### src/rtl/uart_tx_arbiter.sv
// uart_tx_arbiter
//   Shares one UART transmitter between NUM_REQ byte producers. One pending
//   requester is picked, its byte is handed over with a one-cycle start
//   strobe, and ownership is held until the transmitter reports the end of
//   the frame (or a timeout forces the arbiter to give it up).
//
// Ports
//   clk            system clock, rising edge
//   rst_n          asynchronous active-low reset
//   req_valid      per-requester byte pending
//   req_data       packed bytes, requester i at [i*DATA_W +: DATA_W]
//   req_ready      one-cycle accept pulse to the granted requester
//   tx_o_start     one-cycle start strobe to the transmitter
//   tx_o_data      byte being sent, stable from start until release
//   tx_i_busy      transmitter occupied (only looked at in IDLE)
//   tx_i_done      end-of-frame pulse (only looked at in WAIT_DONE)
//   arb_o_owner    index of the current or last owner
//   arb_o_active   high in START and WAIT_DONE
//   arb_o_timeout  one-cycle pulse on a forced release
//
// Build option
//   UART_ARB_FIXED_PRIO_EN  lowest asserted index always wins and the
//                           round-robin pointer stays at 0.
//
// state     | meaning
// ----------+-------------------------------------------------------------
// IDLE      | no owner; grant when transmitter free and a request pending
// START     | single cycle: start strobe and req_ready out, pointer advances
// WAIT_DONE | owner holds the transmitter; counting towards timeout

module uart_tx_arbiter #(
  parameter  int NUM_REQ     = 4,
  parameter  int DATA_W      = 8,
  parameter  int TIMEOUT_CYC = 4096,
  localparam int IDX_W       = (NUM_REQ > 1) ? $clog2(NUM_REQ) : 1,
  localparam int CNT_W       = (TIMEOUT_CYC > 1) ? $clog2(TIMEOUT_CYC) : 1
) (
  input  logic                      clk,
  input  logic                      rst_n,
  input  logic [NUM_REQ-1:0]        req_valid,
  input  logic [NUM_REQ*DATA_W-1:0] req_data,
  output logic [NUM_REQ-1:0]        req_ready,
  output logic                      tx_o_start,
  output logic [DATA_W-1:0]         tx_o_data,
  input  logic                      tx_i_busy,
  input  logic                      tx_i_done,
  output logic [IDX_W-1:0]          arb_o_owner,
  output logic                      arb_o_active,
  output logic                      arb_o_timeout
);

  typedef enum logic [1:0] {
    S_IDLE      = 2'd0,
    S_START     = 2'd1,
    S_WAIT_DONE = 2'd2
  } state_t;

  state_t              r_state;
  logic [IDX_W-1:0]    r_ptr;
  logic [IDX_W-1:0]    r_owner;
  logic [CNT_W-1:0]    r_cnt;
  logic                r_start;
  logic [NUM_REQ-1:0]  r_ready;
  logic [DATA_W-1:0]   r_data;
  logic                r_active;
  logic                r_timeout;

  logic                w_any;
  logic [IDX_W-1:0]    w_winner;
  logic [NUM_REQ-1:0]  w_grant_oh;
  logic [DATA_W-1:0]   w_win_data;

  // Search upward from the pointer with wrap-around. In the fixed-priority
  // build the pointer never leaves 0, so this degenerates to lowest-index-wins.
  always_comb begin : p_pick
    int idx;
    idx        = 0;
    w_any      = 1'b0;
    w_winner   = '0;
    w_grant_oh = '0;
    w_win_data = '0;
    for (int k = 0; k < NUM_REQ; k++) begin
      idx = int'(r_ptr) + k;
      if (idx >= NUM_REQ) idx = idx - NUM_REQ;
      if (!w_any && req_valid[idx]) begin
        w_any           = 1'b1;
        w_winner        = IDX_W'(idx);
        w_grant_oh[idx] = 1'b1;
        w_win_data      = req_data[idx*DATA_W +: DATA_W];
      end
    end
  end

  always_ff @(posedge clk or negedge rst_n) begin
    if (!rst_n) begin
      r_state   <= S_IDLE;
      r_ptr     <= '0;
      r_owner   <= '0;
      r_cnt     <= '0;
      r_start   <= 1'b0;
      r_ready   <= '0;
      r_data    <= '0;
      r_active  <= 1'b0;
      r_timeout <= 1'b0;
    end else begin
      r_start   <= 1'b0;
      r_ready   <= '0;
      r_timeout <= 1'b0;
      case (r_state)
        S_IDLE: begin
          if (!tx_i_busy && w_any) begin
            r_state  <= S_START;
            r_owner  <= w_winner;
            r_data   <= w_win_data;
            r_start  <= 1'b1;
            r_ready  <= w_grant_oh;
            r_active <= 1'b1;
          end
        end
        S_START: begin
`ifdef UART_ARB_FIXED_PRIO_EN
          r_ptr <= '0;
`else
          // The owner drops to lowest priority for the next arbitration.
          if (r_owner == IDX_W'(NUM_REQ - 1)) r_ptr <= '0;
          else                                 r_ptr <= r_owner + 1'b1;
`endif
          r_cnt   <= '0;
          r_state <= S_WAIT_DONE;
        end
        S_WAIT_DONE: begin
          // A done pulse on the last allowed cycle is a normal completion.
          if (tx_i_done) begin
            r_state  <= S_IDLE;
            r_active <= 1'b0;
          end else if (r_cnt == CNT_W'(TIMEOUT_CYC - 1)) begin
            r_state   <= S_IDLE;
            r_active  <= 1'b0;
            r_timeout <= 1'b1;
          end else begin
            r_cnt <= r_cnt + 1'b1;
          end
        end
        default: begin
          r_state  <= S_IDLE;
          r_active <= 1'b0;
        end
      endcase
    end
  end

  assign req_ready     = r_ready;
  assign tx_o_start    = r_start;
  assign tx_o_data     = r_data;
  assign arb_o_owner   = r_owner;
  assign arb_o_active  = r_active;
  assign arb_o_timeout = r_timeout;

endmodule

### config.mk
export PLATFORM = ihp-sg13g2
export DESIGN_NAME = uart_tx_arbiter
export DESIGN_NICKNAME = d
export VERILOG_FILES = /design/src/rtl/uart_tx_arbiter.sv
export SDC_FILE = /design/constraint.sdc
export NUM_CORES = 1
export LEC_CHECK = 0
export BUFFER_PORTS_ARGS = -buffer_cell sg13g2_buf_4
export CORE_ASPECT_RATIO = 0.5
export CORE_MARGIN = 22
export CORE_UTILIZATION = 45
export CTS_CLUSTER_DIAMETER = 200
export CTS_CLUSTER_SIZE = 6
export DETAILED_ROUTE_END_ITERATION = 10
export PLACE_DENSITY = 0.69
export RECOVER_POWER = 25
export SLEW_MARGIN = 15
export SYNTH_ARGS = -nofsm -noshare
export SYNTH_HDL_FRONTEND = slang
export SYNTH_SLANG_ARGS = --single-unit
### constraint.sdc
create_clock -name clk -period 2 [get_ports clk]
set_clock_uncertainty 0.1 [all_clocks]
set_input_delay 0.4 -clock clk [delete_from_list [all_inputs] [get_ports clk]]
set_output_delay 0.4 -clock clk [all_outputs]
set_load 0.03 [all_outputs]
==> results.py, run 1 <==
metrics = {
    "timing": {
        "maxSlewHeadroom_pct": 83.4,
        "timing.final.setup_violations": 0,
        "minimum_clock_period_after_layout_ns": 1.46,
        "final.setup.worst_slack_ns": 0.542,
        "fin_crit_sh_pct": 72.9,
        "timing.final.max_slew_violations": 0,
        "hold_viol_final": 0,
        "worst_pin_slew_ns": 0.417,
        "finalSetupTns_ns": 0,
        "pins_over_their_fanout_limit": 0,
        "max_freq_mhz": 686,
        "rsz0062_at_grt": "false",
    },
    "routing": {
        "dr.pass1.iters": 4,
        "wire_per_inst_um": 24.2,
        "drtAntennaViolNets": 0,
        "totalWireLength_um": 8200,
        "avgViaCountPerCell": 5.99,
        "detail_route.drc_violations": 0,
        "drt-initial-drc-count": 135,
        "vias_post_dr": 2031,
    },
    "logic_synthesis": {
        "dominantRegCellSynth": "sg13g2_dfrbpq_1",
        "ys_ff_latch": 33,
        "synth_seq_area_share_pct": 41.2,
        "synthesis.nets": 299,
        "mappedNetlistArea_mm2": 0.00392,
        "avgSynthCellArea_um2": 15.1,
        "synth_warnings": 1,
        "ys_types": 32,
        "syn_inst": 259,
    },
    "cells_and_area": {
        "commonest_non_fill_non_tap_cell_in_the_layout": "sg13g2_buf_4",
        "utilization_pct": 58.0,
        "fin_nets": 374,
        "post_route_cells_drive_above_1_share_pct": 21.5,
        "antenna_cells": 0,
        "layout.cells.most_common_list": "sg13g2_buf_4, sg13g2_dfrbpq_1, sg13g2_o21ai_1",
        "syn2layout_area_growth_pct": 24.9,
    },
    "global_routing": {
        "grt_antenna_before_repair": 0,
        "first_global_vias": 2144,
        "grt_pass1_wl_um": 13500,
        "grt_remaining_overflow": 0,
        "globalRouteTotalUtil_pct": 6.05,
        "pin_count_of_the_biggest_net_entering_global_routing": 9,
    },
    "worst_setup_path": {
        "critical_path_buf_inv_count": 3,
        "rr_startpoint": "r_ptr[0]$_DFFE_PN0P_",
        "critical-path-max-stage-delay_ns": 0.23,
        "worst_setup_path_startpoint": "r_ptr[0]$_DFFE_PN0P_",
        "cp-end-kind": "register",
        "cp_data_arrival_time_ns": 1.46,
        "critical_path.top_delay_family": "buffers and inverters",
        "crit_slowest_cell": "sg13g2_dfrbpq_1",
        "start_kind": "register",
        "timing.critical_path.fanout_max": 8,
        "path_class": "register to register",
        "path_cells": "buf_2 -> buf_1 -> nor2_1 -> a221oi_1 -> buf_1 -> nor2_1 -> a21oi_1 -> a22oi_1",
        "critical_path_required_ns": 2.00,
    },
    "floorplanning": {
        "die-height_um": 110,
        "tapcell.inserted": 0,
        "initial_utilization_pct": 46.4,
        "floorplan.io_pins": 57,
        "std_cell_rows": 17,
        "die_x_um": 176,
        "die_area_mm2": 0.0194,
        "core_area_mm2": 0.00845,
    },
    "clock_tree": {
        "clkLatencyLatePin_ns": 0.22,
        "cts_tree": "built",
        "postCtsSetupBuffers": 0,
        "clk_path_buf_depth": 2,
        "total_cts_buffers": 9,
        "clk_pin_slew_ns": 0.04,
        "clock-sinks": 33,
        "cts-htree-levels": 3,
        "ctsHoldBuffers": 0,
        "cts-root-buf": "sg13g2_buf_4",
        "ctsResizeCount": 0,
    },
    "placement": {
        "detailed_place_hpwl_um": 6450,
        "port-buffer-count": 56,
        "globalplace.congestion": 0.546,
        "dpl_worst_slack_ns": 0.361,
    },
    "power": {
        "p_per_area_mw_per_mm2": 538,
        "p_sw_uw": 832,
        "total_power_mw": 2.64,
        "ir_worst_vdd_mv": 4.86,
        "power_leakage_nw": 253,
        "p_sw_share_pct": 31.6,
        "share_clk_of_total_power_pct": 13.1,
        "p_comb_share_pct": 39.7,
        "power_frac_seq_pct": 47.2,
        "internal_power_mw": 1.80,
    },
    "status": {
        "outcome": "complete, no violations",
    },
    "hold_path": {
        "min-delay-start": "tx_o_data[4]$_DFFE_PN0P_",
        "min-delay-path-class": "register to register",
    },
    "flow_run": {
        "number_of_max_cap_violations": 0,
    },
}
==> worst reg2reg max path, stage by stage (launching register included) <==
cell	delay, ns
sg13g2_dfrbpq_1	0.23
sg13g2_buf_2	0.14
sg13g2_buf_1	0.19
sg13g2_nor2_1	0.08
sg13g2_a221oi_1	0.15
sg13g2_buf_1	0.23
sg13g2_nor2_1	0.08
sg13g2_a21oi_1	0.09
sg13g2_a22oi_1	0.06
==> stage by stage <==
step                area (um2)  instances  hold WS (ns)
floorplan                 3920        259         0.180
global placement          4740        323         0.193
global route              4900        339         0.224
CTS                       4910        339         0.208
detailed placement        4740        323         0.195
finish                    4900        339         0.206
==> synthesized netlist by cell type (5+ instances only) <==
cell type,n,share of area [%]
sg13g2_buf_2,6,1.4
sg13g2_a21oi_1,23,5.3
sg13g2_nand2_1,14,2.6
sg13g2_nand2b_1,6,1.4
sg13g2_dfrbpq_1,33,41
sg13g2_mux2_1,24,11
sg13g2_a22oi_1,12,3.3
sg13g2_inv_1,18,2.5
sg13g2_and2_1,12,2.8
sg13g2_nor2_1,23,4.3
sg13g2_o21ai_1,28,6.5
sg13g2_nand3_1,14,3.2
sg13g2_a221oi_1,10,3.7
sg13g2_buf_1,5,0.93
==> logic make-up after synthesis <==
| kind of cell | share of synthesized area (%) |
|---|---|
| simple gates | 21.0 |
| compound gates | 19.1 |
| buf+inv | 7.22 |
| flops | 41.2 |
| mux | 11.1 |
| xor+xnor | 0.370 |
==> path summary, 6_finish.rpt <==
| check | to | slack (ns) | cells past startpoint |
|---|---|---|---|
| min in group asynchronous | req_ready[3]$_DFF_PN0_ | 0.42 | 1 |
| worst min-delay path | tx_o_data[4]$_DFFE_PN0P_ | 0.21 | 2 |
| worst min register to register | tx_o_data[4]$_DFFE_PN0P_ | 0.21 | 2 |
| worst max-delay path | tx_o_data[5]$_DFFE_PN0P_ | 0.54 | 8 |
| worst max register to register | tx_o_data[5]$_DFFE_PN0P_ | 0.54 | 8 |
| max in group asynchronous | r_cnt[3]$_DFFE_PN0P_ | 0.99 | 3 |
==> flip-flops by register name, summed over array words and instances (netlist names) <==
signal,count
arb_o_active,1
arb_o_owner,2
arb_o_timeout,1
r_cnt,12
r_ptr,2
r_state,2
req_ready,4
tx_o_data,8
tx_o_start,1
==> power by group through the flow <==
stage	combinational, mW	clock, mW	sequential (mW)
2_1_floorplan	0.638	0	1.33
3_3_place_gp	1.03	0	1.26
3_5_place_dp	1.05	0	1.26
4_1_cts	1.06	0.356	1.25
5_1_grt	1.15	0.381	1.26
6_report	1.05	0.344	1.25
==> area by class of cell <==
| type | instances | area, um2 |
|---|---|---|
| flip-flops and latches | 33 | 1620 |
| clock buffers | 9 | 131 |
| fillers | 464 | 3550 |
| clock inverters | 7 | 38.1 |
| multi-input cells | 191 | 2020 |
| repair buffers | 79 | 974 |
| inverters | 20 | 116 |
==> layer usage <==
layer | track usage, % | wire length, um | vias to the layer above
Metal1 | - | - | 1104
Metal2 | 15.6 | 4530 | 880
Metal3 | 9.26 | 3440 | 47
Metal4 | 0.142 | 227 | 0
Metal5 | 0 | 0 | -
(Power assumes the default switching activity.)
==> run 2: changes to the inputs <==
- ABC_AREA: default -> 1
- PLACE_DENSITY: 0.69 -> 0.71
- clock period: 2 -> 1.3 ns (I/O delays scaled with it)
==> run 2 against run 1 <==
- non-clock buffer count grew 75
- worst hold slack worse by 0.0064 ns
- register-to-register slack worse by 0.79 ns
- final cell count increased by 49%
- power grew 130%
- global-route usage increased by 0.97 points
- clock-buffer cell count unchanged
- sequential cell count unchanged
- critical endpoint is now tx_o_data[6]$_DFFE_PN0P_
- sequential power increased by 56%
- the run now ends with setup timing unresolved
- highest routed layer unchanged
- critical path type unchanged
==> results.py, run 2 <==
metrics = {
    "logic_synthesis": {
        "dominantRegCellSynth": "sg13g2_dfrbpq_1",
        "synth_top_area_share_pct": 38.3,
        "synthesis.nets": 389,
        "yosys-mux-area-fraction_pct": 1.72,
        "ys_types": 24,
        "synth_seq_area_share_pct": 38.3,
        "synth-compound-area-share_pct": 16.7,
        "syn_inst": 349,
        "synth_common_cells": "sg13g2_nand2_1, sg13g2_inv_1, sg13g2_a21oi_1, sg13g2_nor2_1, sg13g2_dfrbpq_1",
        "yosysMostFrequentCell": "sg13g2_nand2_1",
        "synth_simple_gate_area_share_pct": 32.5,
        "synth_comb_area_leader": "simple AND/OR/NAND/NOR gates",
        "avgSynthCellArea_um2": 12.1,
        "mappedNetlistArea_mm2": 0.00422,
        "synth_warnings": 1,
        "yosys.area_share.xor_xnor_pct": 1.03,
        "post_synth_main_area_contributors": "sg13g2_dfrbpq_1, sg13g2_nand2_1, sg13g2_a21oi_1",
        "ys_ff_latch": 33,
        "synthDominantAreaCellType": "sg13g2_dfrbpq_1",
    },
    "floorplanning": {
        "floorplan.io_pins": 57,
        "std_cell_rows": 17,
        "tapcell.inserted": 0,
        "core_area_mm2": 0.00879,
        "die_x_um": 181,
        "die_area_mm2": 0.0204,
        "initial_utilization_pct": 48.0,
        "die-height_um": 112,
    },
    "status": {
        "failed_checks": "setup timing",
        "outcome": "finished, violations left",
    },
    "cells_and_area": {
        "layout.cells.most_common_list": "sg13g2_buf_1, sg13g2_buf_4, sg13g2_nand2_1",
        "syn2layout_area_growth_pct": 47.3,
        "finish.instance_area_mm2": 0.00622,
        "fill_cells": 430,
        "fin_nets": 539,
        "final-instance-count-excl-fill": 504,
        "largest_register": "r_cnt",
        "commonest_non_fill_non_tap_cell_in_the_layout": "sg13g2_buf_1",
        "largest_reg_flops": 12,
        "antenna_cells": 0,
        "post_route_cells_drive_above_1_share_pct": 33.1,
    },
    "timing": {
        "timing.final.setup_violations": 27,
        "timing.final.max_slew_violations": 0,
        "worst_pin_slew_ns": 0.225,
        "final.setup.worst_slack_ns": -0.247,
        "pins_over_their_fanout_limit": 0,
        "minimum_clock_period_after_layout_ns": 1.55,
        "fin_crit_sh_pct": 119,
        "hold_viol_final": 0,
        "maxSlewHeadroom_pct": 91.0,
        "timing.hold.ws_ns": 0.199,
        "max_freq_mhz": 646,
        "rsz0062_at_grt": "true",
        "finalSetupTns_ns": -3.83,
    },
    "hold_path": {
        "min-delay-path-class": "register to register",
    },
    "global_routing": {
        "first_global_vias": 2688,
        "grt_pass1_wl_um": 16600,
        "grt.metal2_usage_pct": 17.7,
        "pin_count_of_the_biggest_net_entering_global_routing": 9,
        "grtUsagemetal4_pct": 0,
        "grt_remaining_overflow": 0,
        "gr-max-usage-layer": "Metal2",
        "grt_antenna_before_repair": 0,
        "globalRouteTotalUtil_pct": 7.03,
        "grt.metal3_usage_pct": 11.3,
    },
    "placement": {
        "globalplace.congestion": 0.556,
        "dp_cells": 465,
        "detailed_place_hpwl_um": 8510,
        "port-buffer-count": 56,
        "dpl-instance-area_mm2": 0.00559,
    },
    "worst_setup_path": {
        "start_kind": "register",
        "critical-path-max-stage-delay_ns": 0.23,
        "cp_data_arrival_time_ns": 1.54,
        "path_class": "register to register",
        "critPathMostFrequentCell": "sg13g2_nand2_2",
        "critical_path_required_ns": 1.29,
        "crit_slowest_cell": "sg13g2_dfrbpq_2",
        "cp-end-kind": "register",
        "timing.critical_path.fanout_max": 8,
        "path_cells": "buf_8 -> buf_1 -> nand2_2 -> nand2_2 -> inv_1 -> a21oi_2 -> nand2_2 -> o21ai_1 -> buf_2 -> buf_8 -> nand2_2 -> nand2_2 -> nor2_1 -> a22oi_1",
    },
    "power": {
        "p_sw_mw": 2.34,
        "p_sw_share_pct": 38.9,
        "p_per_area_mw_per_mm2": 966,
        "ir_worst_vdd_mv": 16.4,
        "power_leakage_nw": 209,
        "internal_power_mw": 3.67,
        "power_frac_seq_pct": 32.5,
        "p_comb_share_pct": 58.9,
        "share_clk_of_total_power_pct": 8.6,
    },
    "routing": {
        "totalWireLength_um": 10700,
        "avgViaCountPerCell": 5.38,
        "dr.pass1.iters": 4,
        "vias_post_dr": 2712,
        "wire_per_inst_um": 21.2,
        "drtAntennaViolNets": 0,
        "drt-initial-drc-count": 156,
        "detail_route.drc_violations": 0,
    },
    "clock_tree": {
        "cts-htree-levels": 3,
        "clk_path_buf_depth": 2,
        "clock-sinks": 33,
        "total_cts_buffers": 9,
        "clk_pin_slew_ns": 0.04,
        "cts_tree": "built",
        "cts-root-buf": "sg13g2_buf_4",
        "clkLatencyLatePin_ns": 0.22,
    },
    "flow_run": {
        "number_of_max_cap_violations": 0,
    },
}
run 2: cell count changes in the layout (fill, tap and decap cells not counted), sizes merged, moves of 10 or more:
cell / change
mux2: -20
a221oi: -10
a21oi: +22
inv: +26
nand2: +74
and2: -10
buf: +75
run 2: logic make-up after synthesis:
logic type,after synthesis
DFF,33
xor gates and xnor gates,3
muxes,4
buffers and inverters,61
AOI/OAI and AO/OA,76
and+or+nand+nor,172
run 2: timing repair:
item                                    in CTS  in global routing
setup buffers                               16                 13
hold buffers                                 0                  0
pin swaps                                   19                 17
endpoints found under the setup margin      27                 30
gates resized for setup                     29                 38
run 2: power groups by stage:
stage          registers (mW)  logic (mW)  clock network (mW)
2_1_floorplan            2.11        1.64                   0
3_3_place_gp             1.96        2.80                   0
3_5_place_dp             1.96        2.87                   0
4_1_cts                  1.95        3.13               0.526
5_1_grt                  1.98        3.86               0.563
6_report                 1.95        3.53               0.517
run 2: critical path: cells and delay by family (launching register included):
kind | cells | cell delay (ns)
buf+inv | 5 | 0.44
simple gates | 6 | 0.34
compound gates | 3 | 0.32
flops | 1 | 0.23
run 2: final cells by class:
type	instances	area, um2	area share [%]
Timing Repair Buffer	154	1710	27.5
Sequential cell	33	1620	26.1
Inverter	46	287	4.61
Clock buffer	9	131	2.10
Multi-Input combinational cell	255	2430	39.1
Clock inverter	7	38.1	0.613
run 2: stage by stage:
| step | power, mW | setup WS [ns] | utilization [%] |
|---|---|---|---|
| 2_1_floorplan | 3.76 | -0.106 | - |
| 3_3_place_gp | 4.76 | -0.342 | 63.6 |
| 3_5_place_dp | 4.83 | -0.366 | 63.6 |
| 4_1_cts | 5.60 | -0.181 | 68.0 |
| 5_1_grt | 6.40 | -0.392 | 70.7 |
| 6_report | 6.00 | -0.247 | 70.7 |
run 2: per-layer routing:
metal	up-vias	routed length [um]
Metal5	-	0
Metal4	0	362
Metal3	67	4670
Metal2	1188	5660
Metal1	1457	-
run 2: path summary, 6_finish.rpt:
check | startpoint | end | slack [ns] | cells after the start
min | r_cnt[7]$_DFFE_PN0P_ | r_cnt[7]$_DFFE_PN0P_ | 0.20 | 2
max | r_ptr[0]$_DFFE_PN0P_ | tx_o_data[6]$_DFFE_PN0P_ | -0.25 | 14
max in group asynchronous | rst_n | tx_o_data[4]$_DFFE_PN0P_ | 0.57 | 2
min reg2reg | r_cnt[7]$_DFFE_PN0P_ | r_cnt[7]$_DFFE_PN0P_ | 0.20 | 2
min in group asynchronous | rst_n | arb_o_owner[0]$_DFFE_PN0P_ | 0.24 | 1
max reg2reg | r_ptr[0]$_DFFE_PN0P_ | tx_o_data[6]$_DFFE_PN0P_ | -0.25 | 14
